**config.mk**
```make
export PLATFORM = asap7
export DESIGN_NAME = cvt_fp_sd
export DESIGN_NICKNAME = d
export VERILOG_FILES = /design/src/rtl/cvt_fp_sd.sv
export SDC_FILE = /design/constraint.sdc
export NUM_CORES = 1
export LEC_CHECK = 0
export CAP_MARGIN = 0
export CORE_ASPECT_RATIO = 0.6
export CORE_MARGIN = 1
export CORE_UTILIZATION = 60
export CORNER = BC
export CTS_CLUSTER_SIZE = 30
export DETAILED_ROUTE_END_ITERATION = 6
export DONT_BUFFER_PORTS = 1
export GPL_TIMING_DRIVEN = 0
export PLACE_DENSITY = 0.78
export REMOVE_ABC_BUFFERS = 1
export SKIP_CTS_REPAIR_TIMING = 1
export SLEW_MARGIN = 5
export SYNTH_ARGS = -nofsm -noshare
export SYNTH_HDL_FRONTEND = slang
export SYNTH_SLANG_ARGS = --single-unit
export TNS_END_PERCENT = 100
```
**constraint.sdc**
```tcl
# times in ps, capacitances in fF
create_clock -name clk -period 1252 [get_ports clk]
set_input_delay 313 -clock clk [delete_from_list [all_inputs] [get_ports clk]]
set_output_delay 313 -clock clk [all_outputs]
set_load 5 [all_outputs]
```
**src/rtl/cvt_fp_sd.sv**
```systemverilog
// ============================================================================
// Module   : cvt_fp_sd
// Purpose  : Sequential single<->double IEEE-754 converter over a 32-bit port.
//            Define CVT_FP_SD_RNE_EN to make narrowing round-to-nearest-even.
// Revision : 1.0 - initial release
// ============================================================================
`default_nettype none

module cvt_fp_sd #(
    parameter int EXPS  = 8,
    parameter int MANTS = 23,
    parameter int EXPD  = 11,
    parameter int MANTD = 52
) (
    input  logic        clk,
    input  logic        reset,
    input  logic [31:0] diA,
    input  logic        ciWay,
    input  logic        ciValid,
    output logic        coReady,
    output logic [31:0] doY,
    output logic        coValid,
    input  logic        ciReady,
    output logic        doNAN,
    output logic        doINF
);

    localparam int c_SHIFT = MANTD - MANTS;
    localparam logic [EXPD-1:0] c_BIAS_DIFF = EXPD'((1 << (EXPD - 1)) - (1 << (EXPS - 1)));
    localparam logic signed [EXPD:0] c_SEXP_MAX = (EXPD + 1)'((1 << EXPS) - 1);

    generate
        if ((EXPD + MANTD + 1 != 64) || (EXPS + MANTS + 1 != 32)) begin : g_badWidth
            $error("cvt_fp_sd: format widths must total 32 (single) and 64 (double)");
        end
    endgenerate

    typedef enum logic [2:0] {
        S_IDLE  = 3'd0,
        S_RX_HI = 3'd1,
        S_CONV  = 3'd2,
        S_TX_LO = 3'd3,
        S_TX_HI = 3'd4,
        S_TX_S  = 3'd5
    } state_t;

    state_t      r_state;
    logic        r_way;
    logic [31:0] r_lo;
    logic [31:0] r_hi;
    logic [31:0] r_outHi;

    // Widening: exact, the single sits in r_lo
    logic             w_sSign;
    logic [EXPS-1:0]  w_sExp;
    logic [MANTS-1:0] w_sFrac;
    logic [63:0]      w_wide;
    logic             w_wNan;
    logic             w_wInf;

    assign w_sSign = r_lo[31];
    assign w_sExp  = r_lo[MANTS +: EXPS];
    assign w_sFrac = r_lo[MANTS-1:0];

    always_comb begin
        w_wide = {w_sSign, 63'b0};
        w_wNan = 1'b0;
        w_wInf = 1'b0;
        if (w_sExp == '1) begin
            w_wide = {w_sSign, {EXPD{1'b1}}, w_sFrac, {c_SHIFT{1'b0}}};
            w_wNan = (w_sFrac != '0);
            w_wInf = (w_sFrac == '0);
        end else if (w_sExp != '0) begin
            w_wide = {w_sSign, {{(EXPD - EXPS){1'b0}}, w_sExp} + c_BIAS_DIFF,
                      w_sFrac, {c_SHIFT{1'b0}}};
        end
    end

    // Narrowing: rounding on the magnitude, then range check on the rebiased exponent
    logic [63:0]            w_dbl;
    logic                   w_dSign;
    logic [EXPD-1:0]        w_dExp;
    logic [MANTD-1:0]       w_dFrac;
    logic [MANTS:0]         w_mant;
    logic                   w_inc;
    logic [MANTS+1:0]       w_mantSum;
    logic signed [EXPD:0]   w_eRnd;
    logic [MANTS-1:0]       w_nanPay;
    logic [31:0]            w_narrow;
    logic                   w_nNan;
    logic                   w_nInf;

    assign w_dbl    = {r_hi, r_lo};
    assign w_dSign  = w_dbl[63];
    assign w_dExp   = w_dbl[MANTD +: EXPD];
    assign w_dFrac  = w_dbl[MANTD-1:0];
    assign w_mant   = {1'b1, w_dFrac[MANTD-1 -: MANTS]};
    assign w_nanPay = w_dFrac[MANTD-1 -: MANTS];

`ifdef CVT_FP_SD_RNE_EN
    assign w_inc = w_dFrac[c_SHIFT-1] & ((|w_dFrac[c_SHIFT-2:0]) | w_mant[0]);
`else
    assign w_inc = w_dFrac[c_SHIFT-1];
`endif

    assign w_mantSum = {1'b0, w_mant} + {{(MANTS + 1){1'b0}}, w_inc};
    assign w_eRnd    = $signed({1'b0, w_dExp}) - $signed({1'b0, c_BIAS_DIFF})
                     + $signed({{EXPD{1'b0}}, w_mantSum[MANTS+1]});

    always_comb begin
        w_narrow = {w_dSign, 31'b0};
        w_nNan   = 1'b0;
        w_nInf   = 1'b0;
        if (w_dExp == '1) begin
            if (w_dFrac != '0) begin
                w_narrow = {w_dSign, {EXPS{1'b1}},
                            (w_nanPay == '0) ? {1'b1, {(MANTS - 1){1'b0}}} : w_nanPay};
                w_nNan   = 1'b1;
            end else begin
                w_narrow = {w_dSign, {EXPS{1'b1}}, {MANTS{1'b0}}};
                w_nInf   = 1'b1;
            end
        end else if (w_dExp != '0) begin
            if (w_eRnd >= c_SEXP_MAX) begin
                w_narrow = {w_dSign, {EXPS{1'b1}}, {MANTS{1'b0}}};
                w_nInf   = 1'b1;
            end else if (w_eRnd > 0) begin
                // after a carry the sum is 1.000.., so its low bits are the fraction either way
                w_narrow = {w_dSign, w_eRnd[EXPS-1:0], w_mantSum[MANTS-1:0]};
            end
        end
    end

    always_ff @(posedge clk or posedge reset) begin
        if (reset) begin
            r_state <= S_IDLE;
            r_way   <= 1'b0;
            r_lo    <= '0;
            r_hi    <= '0;
            r_outHi <= '0;
            coReady <= 1'b1;
            coValid <= 1'b0;
            doY     <= '0;
            doNAN   <= 1'b0;
            doINF   <= 1'b0;
        end else begin
            case (r_state)
                S_IDLE: begin
                    doNAN <= 1'b0;
                    doINF <= 1'b0;
                    if (ciValid) begin
                        r_lo  <= diA;
                        r_way <= ciWay;
                        if (ciWay) begin
                            r_state <= S_RX_HI;
                        end else begin
                            r_state <= S_CONV;
                            coReady <= 1'b0;
                        end
                    end
                end
                S_RX_HI: begin
                    if (ciValid) begin
                        r_hi    <= diA;
                        r_state <= S_CONV;
                        coReady <= 1'b0;
                    end
                end
                S_CONV: begin
                    coValid <= 1'b1;
                    if (r_way) begin
                        doY     <= w_narrow;
                        doNAN   <= w_nNan;
                        doINF   <= w_nInf;
                        r_state <= S_TX_S;
                    end else begin
                        doY     <= w_wide[31:0];
                        r_outHi <= w_wide[63:32];
                        doNAN   <= w_wNan;
                        doINF   <= w_wInf;
                        r_state <= S_TX_LO;
                    end
                end
                S_TX_LO: begin
                    if (ciReady) begin
                        doY     <= r_outHi;
                        r_state <= S_TX_HI;
                    end
                end
                S_TX_HI, S_TX_S: begin
                    if (ciReady) begin
                        coValid <= 1'b0;
                        coReady <= 1'b1;
                        doY     <= '0;
                        doNAN   <= 1'b0;
                        doINF   <= 1'b0;
                        r_state <= S_IDLE;
                    end
                end
                default: r_state <= S_IDLE;
            endcase
        end
    end

endmodule

`default_nettype wire

```
==> reports/results.ini, run 1 <==
[outcome]
result_of_the_run=complete, no violations

[cells_and_area]
multi_input_comb_area_um2=52.1
final_layout_size_suffix_gt1_frac=0.258
layout.area.seq_um2=50.8
insertedDiodeCount=0
relative_area_change_from_synthesis_to_final_layout_pct=8.80
final_stage_net_count=891
final_standard_cell_area_without_fillers_um2=121
num-fill-cells=896
final_cell_count_no_fill=943

[floorplanning]
io_pins=73
core_area_um2=180
die_w_um=19.5
dieHeight_um=12.5
placement_rows=38
initial_utilization=0.617
dieArea_um2=245

[clock_network]
cts_htree_levels=4
tritoncts.num_buffers=17
worstSkewPairLatency_ps=63
tritoncts=built
clock-root-buffer=BUFx4_ASAP7_75t_R
clock_sinks=134
worst_setup_hold_path_clk_slew_ps=12
clock_path_buffers=2

[worst_setup_path]
cp.buffers_inverters=1
critPathKind=flip-flop to flip-flop
worst_ep_required_time_ps=1299
path_common_cell=AO21x1_ASAP7_75t_R
worstPathCellList=INVx1 > OR3x1 > OAI21x1 > AO21x1 > OA211x2 > AO21x1 > AOI21x1
crit_family=compound AO/OA/AOI/OAI gates
critical_path.slowest_cell=OR3x1_ASAP7_75t_R
timing.critical_path.arrival_ps=572
worst_path_largest_cell_delay_ps=122
slack_of_the_worst_reg_to_reg_path_ps=727
start_kind=flip-flop
worstSetupEndpointType=flip-flop
worstPathMaxFanout=53

[grt]
pin_count_of_the_biggest_net_entering_global_routing=54
number_of_global_route_vias_before_repair=7070
overflow=0
grt_pass1_wl_um=3800
grtUsageTotal=0.124

[job]
max_cap_violations=0

[yosys]
ys_seq_area_frac=0.459
postSynthAreaPerCell_um2=0.145
yosysTopAreaCellShare=0.459
ys_top_cells_by_area=DFFASRHQNx1_ASAP7_75t_R 46%, OA21x2_ASAP7_75t_R 11%, NAND2x1_ASAP7_75t_R 6.6%, BUFx2_ASAP7_75t_R 3.7%, AO21x1_ASAP7_75t_R 3.3%
synth-async-reset-ratio=1.00
yosys_reg_bits=134
synthesis.yosys.warnings=1
synth_cell_types=33
synth_commonest_cells=134 x DFFASRHQNx1_ASAP7_75t_R, 121 x OA21x2_ASAP7_75t_R, 83 x NAND2x1_ASAP7_75t_R
synth_area_um2=111
postSynthCellCount=762
synth_largest_area_cell=DFFASRHQNx1_ASAP7_75t_R
synth_most_common_cell=DFFASRHQNx1_ASAP7_75t_R
synth-main-ff-cell=DFFASRHQNx1_ASAP7_75t_R

[sta]
timing.final.hold_violations=0
relSlewSlack=0.0621
finalWorstSetupSlack_ps=727
timing.final.max_slew_violations=0
max_freq_mhz=1910
summed_negative_setup_slack_over_all_endpoints_ps=0
fin_skew_ps=4.97
layout_min_cycle_time_ps=525
worstMarginPinSlew_ps=300
rsz0062_at_grt=false
setup_violations=0
final.period_utilization=0.419

[detailed_routing]
drtAntennaViolNets=0
drc=0
num_vias=8035
wire_per_inst_um=2.60
wl_um=2450
first_pass_iters=4
drt-vias-per-instance=8.52
drt_iter0_drc=193

[power]
power_density_nw_per_um2=8660
max-vdd-ir-drop_mv=2.83
power.static_leakage_nw=57.8

[place]
dpl-instance-area_um2=115
numPortBuffers=0
gp_congestion=0.578
hpwlAfterDp_um=1690
dpl.cell_count=911
dpl_worst_slack_ps=710

[min_path]
worstHoldPathType=flip-flop to flip-flop

-- cell type report --
type	count	area share
repair buffers	5	0.0128
multi-input cells	498	0.432
inverters	64	0.0235
clock buffers	23	0.0368
clock inverters	9	0.00653
well taps	76	0.0184
flip-flops and latches	134	0.421
tie cells	134	0.0486
-- logic make-up (layout without fill, tap and decap cells) --
| kind of cell | Yosys count | in the layout | share of synthesized area |
|---|---|---|---|
| compound gates | 269 | 269 | 0.275 |
| buf+inv | 129 | 101 | 0.0713 |
| xor+xnor | 6 | 6 | 0.00869 |
| other cells | 1 | 134 | 0.000395 |
| flops | 134 | 134 | 0.459 |
| simple gates | 223 | 223 | 0.186 |
-- report_power, final --
part           switching, mW  internal, mW  total [mW]  leakage, nW
clock                 0.0700         0.102       0.172         4.75
combinational          0.246         0.240       0.486         37.0
sequential             0.106         0.280       0.387         16.1
total                  0.422         0.622        1.04         57.8
-- flip-flops by register name, summed over array words and instances, names as in the netlist --
name,cells
r_outHi,30
r_way,1
coReady,1
doY,32
r_state,3
r_lo,32
doNAN,1
r_hi,32
coValid,1
doINF,1
-- layout by cell type, fill, tap and decap left out, types with 7 or more instances in the layout --
cell	count
OR5x1_ASAP7_75t_R	7
AOI21x1_ASAP7_75t_R	24
AND4x1_ASAP7_75t_R	16
INVx1_ASAP7_75t_R	63
DFFASRHQNx1_ASAP7_75t_R	134
AO21x1_ASAP7_75t_R	42
NOR2x1_ASAP7_75t_R	16
OA211x2_ASAP7_75t_R	29
BUFx10_ASAP7_75t_R	16
OR2x2_ASAP7_75t_R	10
OAI22x1_ASAP7_75t_R	21
AND2x2_ASAP7_75t_R	12
OR4x1_ASAP7_75t_R	24
NAND2x1_ASAP7_75t_R	83
OA21x2_ASAP7_75t_R	121
OR3x1_ASAP7_75t_R	27
TIEHIx1_ASAP7_75t_R	134
OAI21x1_ASAP7_75t_R	10
AND3x1_ASAP7_75t_R	19
AOI221x1_ASAP7_75t_R	11
-- worst register-to-register path, stage delays in order, from the launching register on --
cell and delay [ps]:
DFFASRHQNx1_ASAP7_75t_R 67, INVx1_ASAP7_75t_R 30, OR3x1_ASAP7_75t_R 122, OAI21x1_ASAP7_75t_R 43
AO21x1_ASAP7_75t_R 97, OA211x2_ASAP7_75t_R 120, AO21x1_ASAP7_75t_R 20, AOI21x1_ASAP7_75t_R 10
-- stage by stage --
| stage | hold WS (ps) | power [mW] | utilization |
|---|---|---|---|
| finish | 38.9 | 1.04 | 0.671 |
| global route | 39.8 | 1.07 | 0.671 |
| CTS | 38.8 | 1.04 | 0.671 |
| detailed placement | 38.5 | 0.866 | 0.642 |
| global placement | 38.6 | 0.859 | 0.633 |
| floorplan | 36.7 | 0.799 | - |
-- per-layer routing --
layer  global-route usage  up-vias  routed length (um)  part of all wire
M3                  0.223      800                1100              0.45
M7                      0        -                   0                 0
M1                      -     2737                   -                 -
M4                 0.0547       69                 427              0.17
M6                      0        0                   2           0.00082
M5                 0.0298        2                  71             0.029
M2                  0.309     4427                 856              0.35
-- path summary, 6_finish.rpt --
| kind | start | to | depth (start not counted) |
|---|---|---|---|
| worst max-delay path | r_state[2] | doY[10] | 7 |
| worst min-delay path | doY[29] | doY[29] | 1 |
| worst max register to register | r_state[2] | doY[10] | 7 |
| max in group asynchronous | reset | coReady | 2 |
| min in group asynchronous | reset | r_hi[25] | 1 |
| worst min register to register | doY[29] | doY[29] | 1 |
Power figures use the tool's default switching activity.
==> inputs of run 2 (changes only) <==
--- a/config.mk
+++ b/config.mk
@@ -8,13 +8,13 @@
 export CAP_MARGIN = 0
 export CORE_ASPECT_RATIO = 0.6
 export CORE_MARGIN = 1
-export CORE_UTILIZATION = 60
+export CORE_UTILIZATION = 58
 export CORNER = BC
 export CTS_CLUSTER_SIZE = 30
 export DETAILED_ROUTE_END_ITERATION = 6
 export DONT_BUFFER_PORTS = 1
 export GPL_TIMING_DRIVEN = 0
-export PLACE_DENSITY = 0.78
+export PLACE_DENSITY = 0.79
 export REMOVE_ABC_BUFFERS = 1
 export SKIP_CTS_REPAIR_TIMING = 1
 export SLEW_MARGIN = 5
==> constraint.sdc (replaced) <==
# times in ps, capacitances in fF
create_clock -name clk -period 470 [get_ports clk]
set_input_delay 117.5 -clock clk [delete_from_list [all_inputs] [get_ports clk]]
set_output_delay 117.5 -clock clk [all_outputs]
set_load 5 [all_outputs]
==> reports/results.ini, run 2 (synthesized netlist as in run 1, its figures left out) <==
[outcome]
result_of_the_run=complete, no violations

[clock_network]
tritoncts.num_buffers=17  ; unchanged
tritoncts=built
worst_setup_hold_path_clk_slew_ps=11  ; about the same
clock_path_buffers=2  ; unchanged
clock_sinks=134  ; unchanged
clock-root-buffer=BUFx4_ASAP7_75t_R
worstSkewPairLatency_ps=63  ; about the same
cts_htree_levels=4  ; unchanged

[power]
netSwitchingFraction=0.396  ; -0.00846
clock_power_share=0.173  ; +0.008
max-vdd-ir-drop_mv=9.23  ; +230%
power.static_leakage_nw=58.4  ; +1.0%
total_power_mw=2.80  ; +170%
p_sw_mw=1.11  ; +160%
power.share.combinational=0.460  ; -0.005
power_density_nw_per_um2=23200  ; +170%
internal-power_mw=1.69  ; +170%
seq_power_share=0.367  ; -0.003

[detailed_routing]
route.layer.m2.wl_um=843  ; -1.5%
drt-vias-per-instance=8.50  ; -0.22%
dr_wl_m4_um=424  ; -0.70%
wl_um=2440  ; -0.49%
routed-wl-m3_um=1110  ; +1.5%
wire_per_inst_um=2.58  ; -0.80%
drt_iter0_drc=231  ; +20%
drc=0  ; unchanged
first_pass_iters=6  ; +2
drtAntennaViolNets=0  ; unchanged
num_vias=8043  ; +0.10%

[sta]
rsz0062_at_grt=false
worstMarginPinSlew_ps=275  ; -24.8 ps
timing.final.max_slew_violations=0  ; unchanged
fin_skew_ps=4.65  ; -0.325 ps
timing.final.hold_violations=0  ; unchanged
setup_violations=0  ; unchanged
relSlewSlack=0.140  ; +0.0774
summed_negative_setup_slack_over_all_endpoints_ps=0  ; unchanged
layout_min_cycle_time_ps=447  ; -77.4 ps
final.period_utilization=0.952  ; +0.533
max_freq_mhz=2230  ; +17%

[worst_setup_path]
timing.critical_path.arrival_ps=494  ; -78 ps
start_kind=flip-flop
critical_path.slowest_cell=OR3x2_ASAP7_75t_R
worstPathMaxFanout=21  ; -60%
worstPathCellList=OR4x1 > OR4x2 > OR3x1 > OAI21x1 > AOI21x1 > OR3x2 > OR3x1 > AOI221x1
critPathKind=flip-flop to flip-flop
worst_path_largest_cell_delay_ps=66  ; -55 ps
worst_ep_required_time_ps=516  ; -783 ps
path_common_cell=OR3x1_ASAP7_75t_R
worstSetupEndpointType=flip-flop

[grt]
pin_count_of_the_biggest_net_entering_global_routing=54  ; unchanged
grt_pass1_wl_um=3790  ; -0.34%
number_of_global_route_vias_before_repair=6999  ; -1.0%
grtUsageTotal=0.119  ; -0.00524
overflow=0  ; unchanged

[cells_and_area]
final_standard_cell_area_without_fillers_um2=121  ; +0.46%
insertedDiodeCount=0  ; unchanged
relative_area_change_from_synthesis_to_final_layout_pct=9.31
final_layout_size_suffix_gt1_frac=0.262  ; +0.00316
final_stage_net_count=892  ; +0.11%
layout_common_cells=134 x DFFASRHQNx1_ASAP7_75t_R, 134 x TIEHIx1_ASAP7_75t_R, 121 x OA21x2_ASAP7_75t_R
biggestRegsByFlops=doY: 32 flops, r_hi: 32 flops, r_lo: 32 flops
final_core_utilization=0.647  ; -0.0242
num-fill-cells=917  ; +2.3%

[floorplanning]
core_area_um2=187  ; +4.2%
dieArea_um2=252  ; +3.0%
initial_utilization=0.592  ; -0.0250
dieHeight_um=12.7  ; +1.4%
io_pins=73  ; unchanged
die_w_um=19.8  ; +1.5%
placement_rows=39  ; +2.6%

[place]
numPortBuffers=0  ; unchanged
gp_congestion=0.567  ; -2.0%
hpwlAfterDp_um=1700  ; +0.84%
dpl-instance-area_um2=115  ; +0.13%

[job]
max_cap_violations=0  ; unchanged

[min_path]
worstHoldPathType=flip-flop to flip-flop

[run 2: cell count changes in the layout (fill, tap and decap cells not counted)]
cell and change:
INVx4_ASAP7_75t_R -2, OR3x2_ASAP7_75t_R +2, BUFx2_ASAP7_75t_R +1, OR3x1_ASAP7_75t_R -2, BUFx8_ASAP7_75t_R +3, BUFx12f_ASAP7_75t_R -1, BUFx12_ASAP7_75t_R +1, INVx5_ASAP7_75t_R -2
BUFx10_ASAP7_75t_R +1, BUFx6f_ASAP7_75t_R +1, INVx3_ASAP7_75t_R -1
[run 2: metal layers]
metal | GRT usage | part of all wire | vias to the layer above
M1 | - | - | 2739
M2 | 0.296 | 0.35 | 4421
M3 | 0.217 | 0.46 | 810
M4 | 0.0489 | 0.17 | 73
M5 | 0.0297 | 0.025 | 0
M6 | 0 | 0 | 0
M7 | 0 | 0 | -
[run 2: final cells by class]
cell class	count	area, um^2	share of cell area
multi-input cells	498	52.1	0.430
flip-flops and latches	134	50.8	0.420
tie cells	134	5.86	0.0484
clock buffers	28	5.26	0.0435
inverters	64	2.83	0.0234
well taps	78	2.27	0.0188
repair buffers	6	1.63	0.0135
clock inverters	4	0.335	0.00277
[run 2: final timing paths]
path	from	slack [ps]	depth (start not counted)	to
max	r_lo[29]	23	8	doY[9]
min	doY[28]	39	1	doY[28]
max reg2reg	r_lo[29]	23	8	doY[9]
min reg2reg	doY[28]	39	1	doY[28]
max in group asynchronous	reset	298	3	coReady
min in group asynchronous	reset	54	1	r_hi[23]
[run 2: metrics by stage]
step / cells / setup slack, ps / hold WS [ps]
finish: 946 / 22.5 / 38.7
global route: 946 / 11.9 / 39.6
CTS: 946 / -26.5 / 38.7
detailed placement: 914 / -21.0 / 38.5
global placement: 908 / -80.3 / 38.5
floorplan: 830 / 3.91 / 36.7
[run 2: worst max-delay path, delay by kind of cell (launching register included)]
family          cells  cell delay, ps
simple gates        5             251
compound gates      3             104
flops               1              66
[run 2: power by group through the flow]
stage	registers, mW	clock network, mW	logic, mW
global route	1.04	0.501	1.34
CTS	1.02	0.487	1.28
finish	1.03	0.486	1.29
detailed placement	1.03	0	1.27
global placement	1.03	0	1.25
floorplan	0.983	0	1.15
==> inputs of run 3 (changes only) <==
--- a/config.mk
+++ b/config.mk
@@ -14,7 +14,7 @@
 export DETAILED_ROUTE_END_ITERATION = 6
 export DONT_BUFFER_PORTS = 1
 export GPL_TIMING_DRIVEN = 0
-export PLACE_DENSITY = 0.79
+export PLACE_DENSITY_LB_ADDON = 0.05
 export REMOVE_ABC_BUFFERS = 1
 export SKIP_CTS_REPAIR_TIMING = 1
 export SLEW_MARGIN = 5
==> reports/results.ini, run 3 (synthesized netlist as in run 1, its figures left out) <==
[outcome]
result_of_the_run=complete, no violations

[detailed_routing]
drt_iter0_drc=227  ; -1.7%
wl_um=2500  ; +2.5%
drt-vias-per-instance=8.47  ; -0.41%
num_vias=8010  ; -0.41%
drtAntennaViolNets=0  ; unchanged
wire_per_inst_um=2.64  ; +2.5%
drc=0  ; unchanged
first_pass_iters=4  ; -2

[worst_setup_path]
path_common_cell=OR3x1_ASAP7_75t_R
worstSetupEndpointType=flip-flop
slack_of_the_worst_reg_to_reg_path_ps=19  ; -3 ps
rr_startpoint=r_lo[29]
worstPathMaxFanout=21  ; unchanged
start_kind=flip-flop
critical_path.slowest_cell=OR3x2_ASAP7_75t_R
critical_path_launch_point=r_lo[29]
timing.critical_path.arrival_ps=497  ; +4 ps
cp.buffers_inverters=0  ; unchanged
worst_ep_required_time_ps=517  ; about the same
critPathKind=flip-flop to flip-flop
worst_path_largest_cell_delay_ps=67  ; about the same
crit_family=simple AND/OR/NAND/NOR gates
reg2reg_depth=8  ; unchanged
critical_path_depth=8  ; unchanged
worstPathCellList=OR4x1 > OR4x2 > OR3x1 > OAI21x1 > AOI21x1 > OR3x2 > OR3x1 > AOI221x1

[clock_network]
clock_sinks=134  ; unchanged
worst_setup_hold_path_clk_slew_ps=12  ; about the same
tritoncts.num_buffers=17  ; unchanged
clock-root-buffer=BUFx4_ASAP7_75t_R
clock_path_buffers=2  ; unchanged
worstSkewPairLatency_ps=63  ; about the same
tritoncts=built
cts_htree_levels=4  ; unchanged

[floorplanning]
initial_utilization=0.592  ; unchanged
io_pins=73  ; unchanged
die_w_um=19.8  ; unchanged
dieArea_um2=252  ; unchanged
core_area_um2=187  ; unchanged
dieHeight_um=12.7  ; unchanged
placement_rows=39  ; unchanged

[sta]
setup_violations=0  ; unchanged
layout_min_cycle_time_ps=451  ; +3.26 ps
summed_negative_setup_slack_over_all_endpoints_ps=0  ; unchanged
timing.final.max_slew_violations=0  ; unchanged
hold_slack_ps=38.9  ; +0.179 ps
timing.final.hold_violations=0  ; unchanged
fin_skew_ps=3.67  ; -0.972 ps
final.period_utilization=0.959  ; +0.00693
worstMarginPinSlew_ps=293  ; +17.3 ps
rsz0062_at_grt=false
relSlewSlack=0.0854  ; -0.0542
max_freq_mhz=2220  ; -0.72%

[cells_and_area]
final_stage_net_count=892  ; unchanged
num-fill-cells=970  ; +5.8%
biggestRegsByFlops=doY: 32 flops, r_hi: 32 flops, r_lo: 32 flops
final_layout_size_suffix_gt1_frac=0.262  ; unchanged
layout_common_cells=134 x DFFASRHQNx1_ASAP7_75t_R, 134 x TIEHIx1_ASAP7_75t_R, 121 x OA21x2_ASAP7_75t_R
insertedDiodeCount=0  ; unchanged
multi_input_comb_area_um2=52.1  ; unchanged
relative_area_change_from_synthesis_to_final_layout_pct=9.56
final_core_utilization=0.649  ; +0.00148
layout.area.seq_um2=50.8  ; unchanged
final_cell_count_no_fill=946  ; unchanged

[min_path]
worstHoldStart=doY[15]
worst_hold_path.num_cells=1  ; unchanged
worstHoldPathType=flip-flop to flip-flop

[grt]
grt_pass1_wl_um=3830  ; +1.2%
pin_count_of_the_biggest_net_entering_global_routing=54  ; unchanged
number_of_global_route_vias_before_repair=6914  ; -1.2%
grtUsageTotal=0.121  ; +0.00230
overflow=0  ; unchanged

[power]
total_power_mw=2.82  ; +0.51%
power.static_leakage_nw=59.0  ; +1.0%
max-vdd-ir-drop_mv=7.91  ; -14%
power_density_nw_per_um2=23200  ; +0.28%

[job]
max_cap_violations=0  ; unchanged

[place]
numPortBuffers=0  ; unchanged
hpwlAfterDp_um=1690  ; -0.61%
gp_congestion=0.564  ; -0.46%
dpl.cell_count=914  ; unchanged

run 3: cell count changes in the layout (fill, tap and decap cells not counted):
cell,before,now
BUFx8_ASAP7_75t_R,6,5
INVx4_ASAP7_75t_R,1,2
BUFx12_ASAP7_75t_R,3,4
BUFx6f_ASAP7_75t_R,1,0
BUFx12f_ASAP7_75t_R,0,1
BUFx10_ASAP7_75t_R,17,16
BUFx16f_ASAP7_75t_R,4,5
INVx5_ASAP7_75t_R,1,0
run 3: through the flow:
stage,setup WS (ps),area (um^2)
4_1_cts,-27.0,121
2_1_floorplan,3.91,111
3_3_place_gp,-82.8,114
6_report,19.3,121
3_5_place_dp,-23.9,116
5_1_grt,10.8,121
run 3: power by group:
part	total (mW)	switching (mW)	internal (mW)
Combinational	1.30	0.655	0.642
Sequential	1.03	0.284	0.747
Clock	0.490	0.175	0.315
Total	2.82	1.11	1.70
run 3: cell type report:
cell class | instances | area share
tie | 134 | 0.0483
tap | 78 | 0.0187
clock buffer | 28 | 0.0438
inverter | 64 | 0.0233
multi-input combinational | 498 | 0.429
sequential | 134 | 0.419
clock inverter | 4 | 0.00264
timing repair buffer | 6 | 0.0154
run 3: worst paths after layout:
path,endpoint
worst max-delay path,doY[7]
worst min-delay path,doY[15]
worst max register to register,doY[7]
worst min register to register,doY[15]
max in group asynchronous,coReady
min in group asynchronous,r_hi[23]
run 3: routing by layer:
layer / vias up / GRT usage / wire, um
M7: - / 0 / 0
M6: 0 / 0 / 0
M5: 2 / 0.0279 / 66
M4: 66 / 0.0507 / 371
M3: 709 / 0.211 / 1120
M2: 4494 / 0.316 / 946
M1: 2739 / - / -
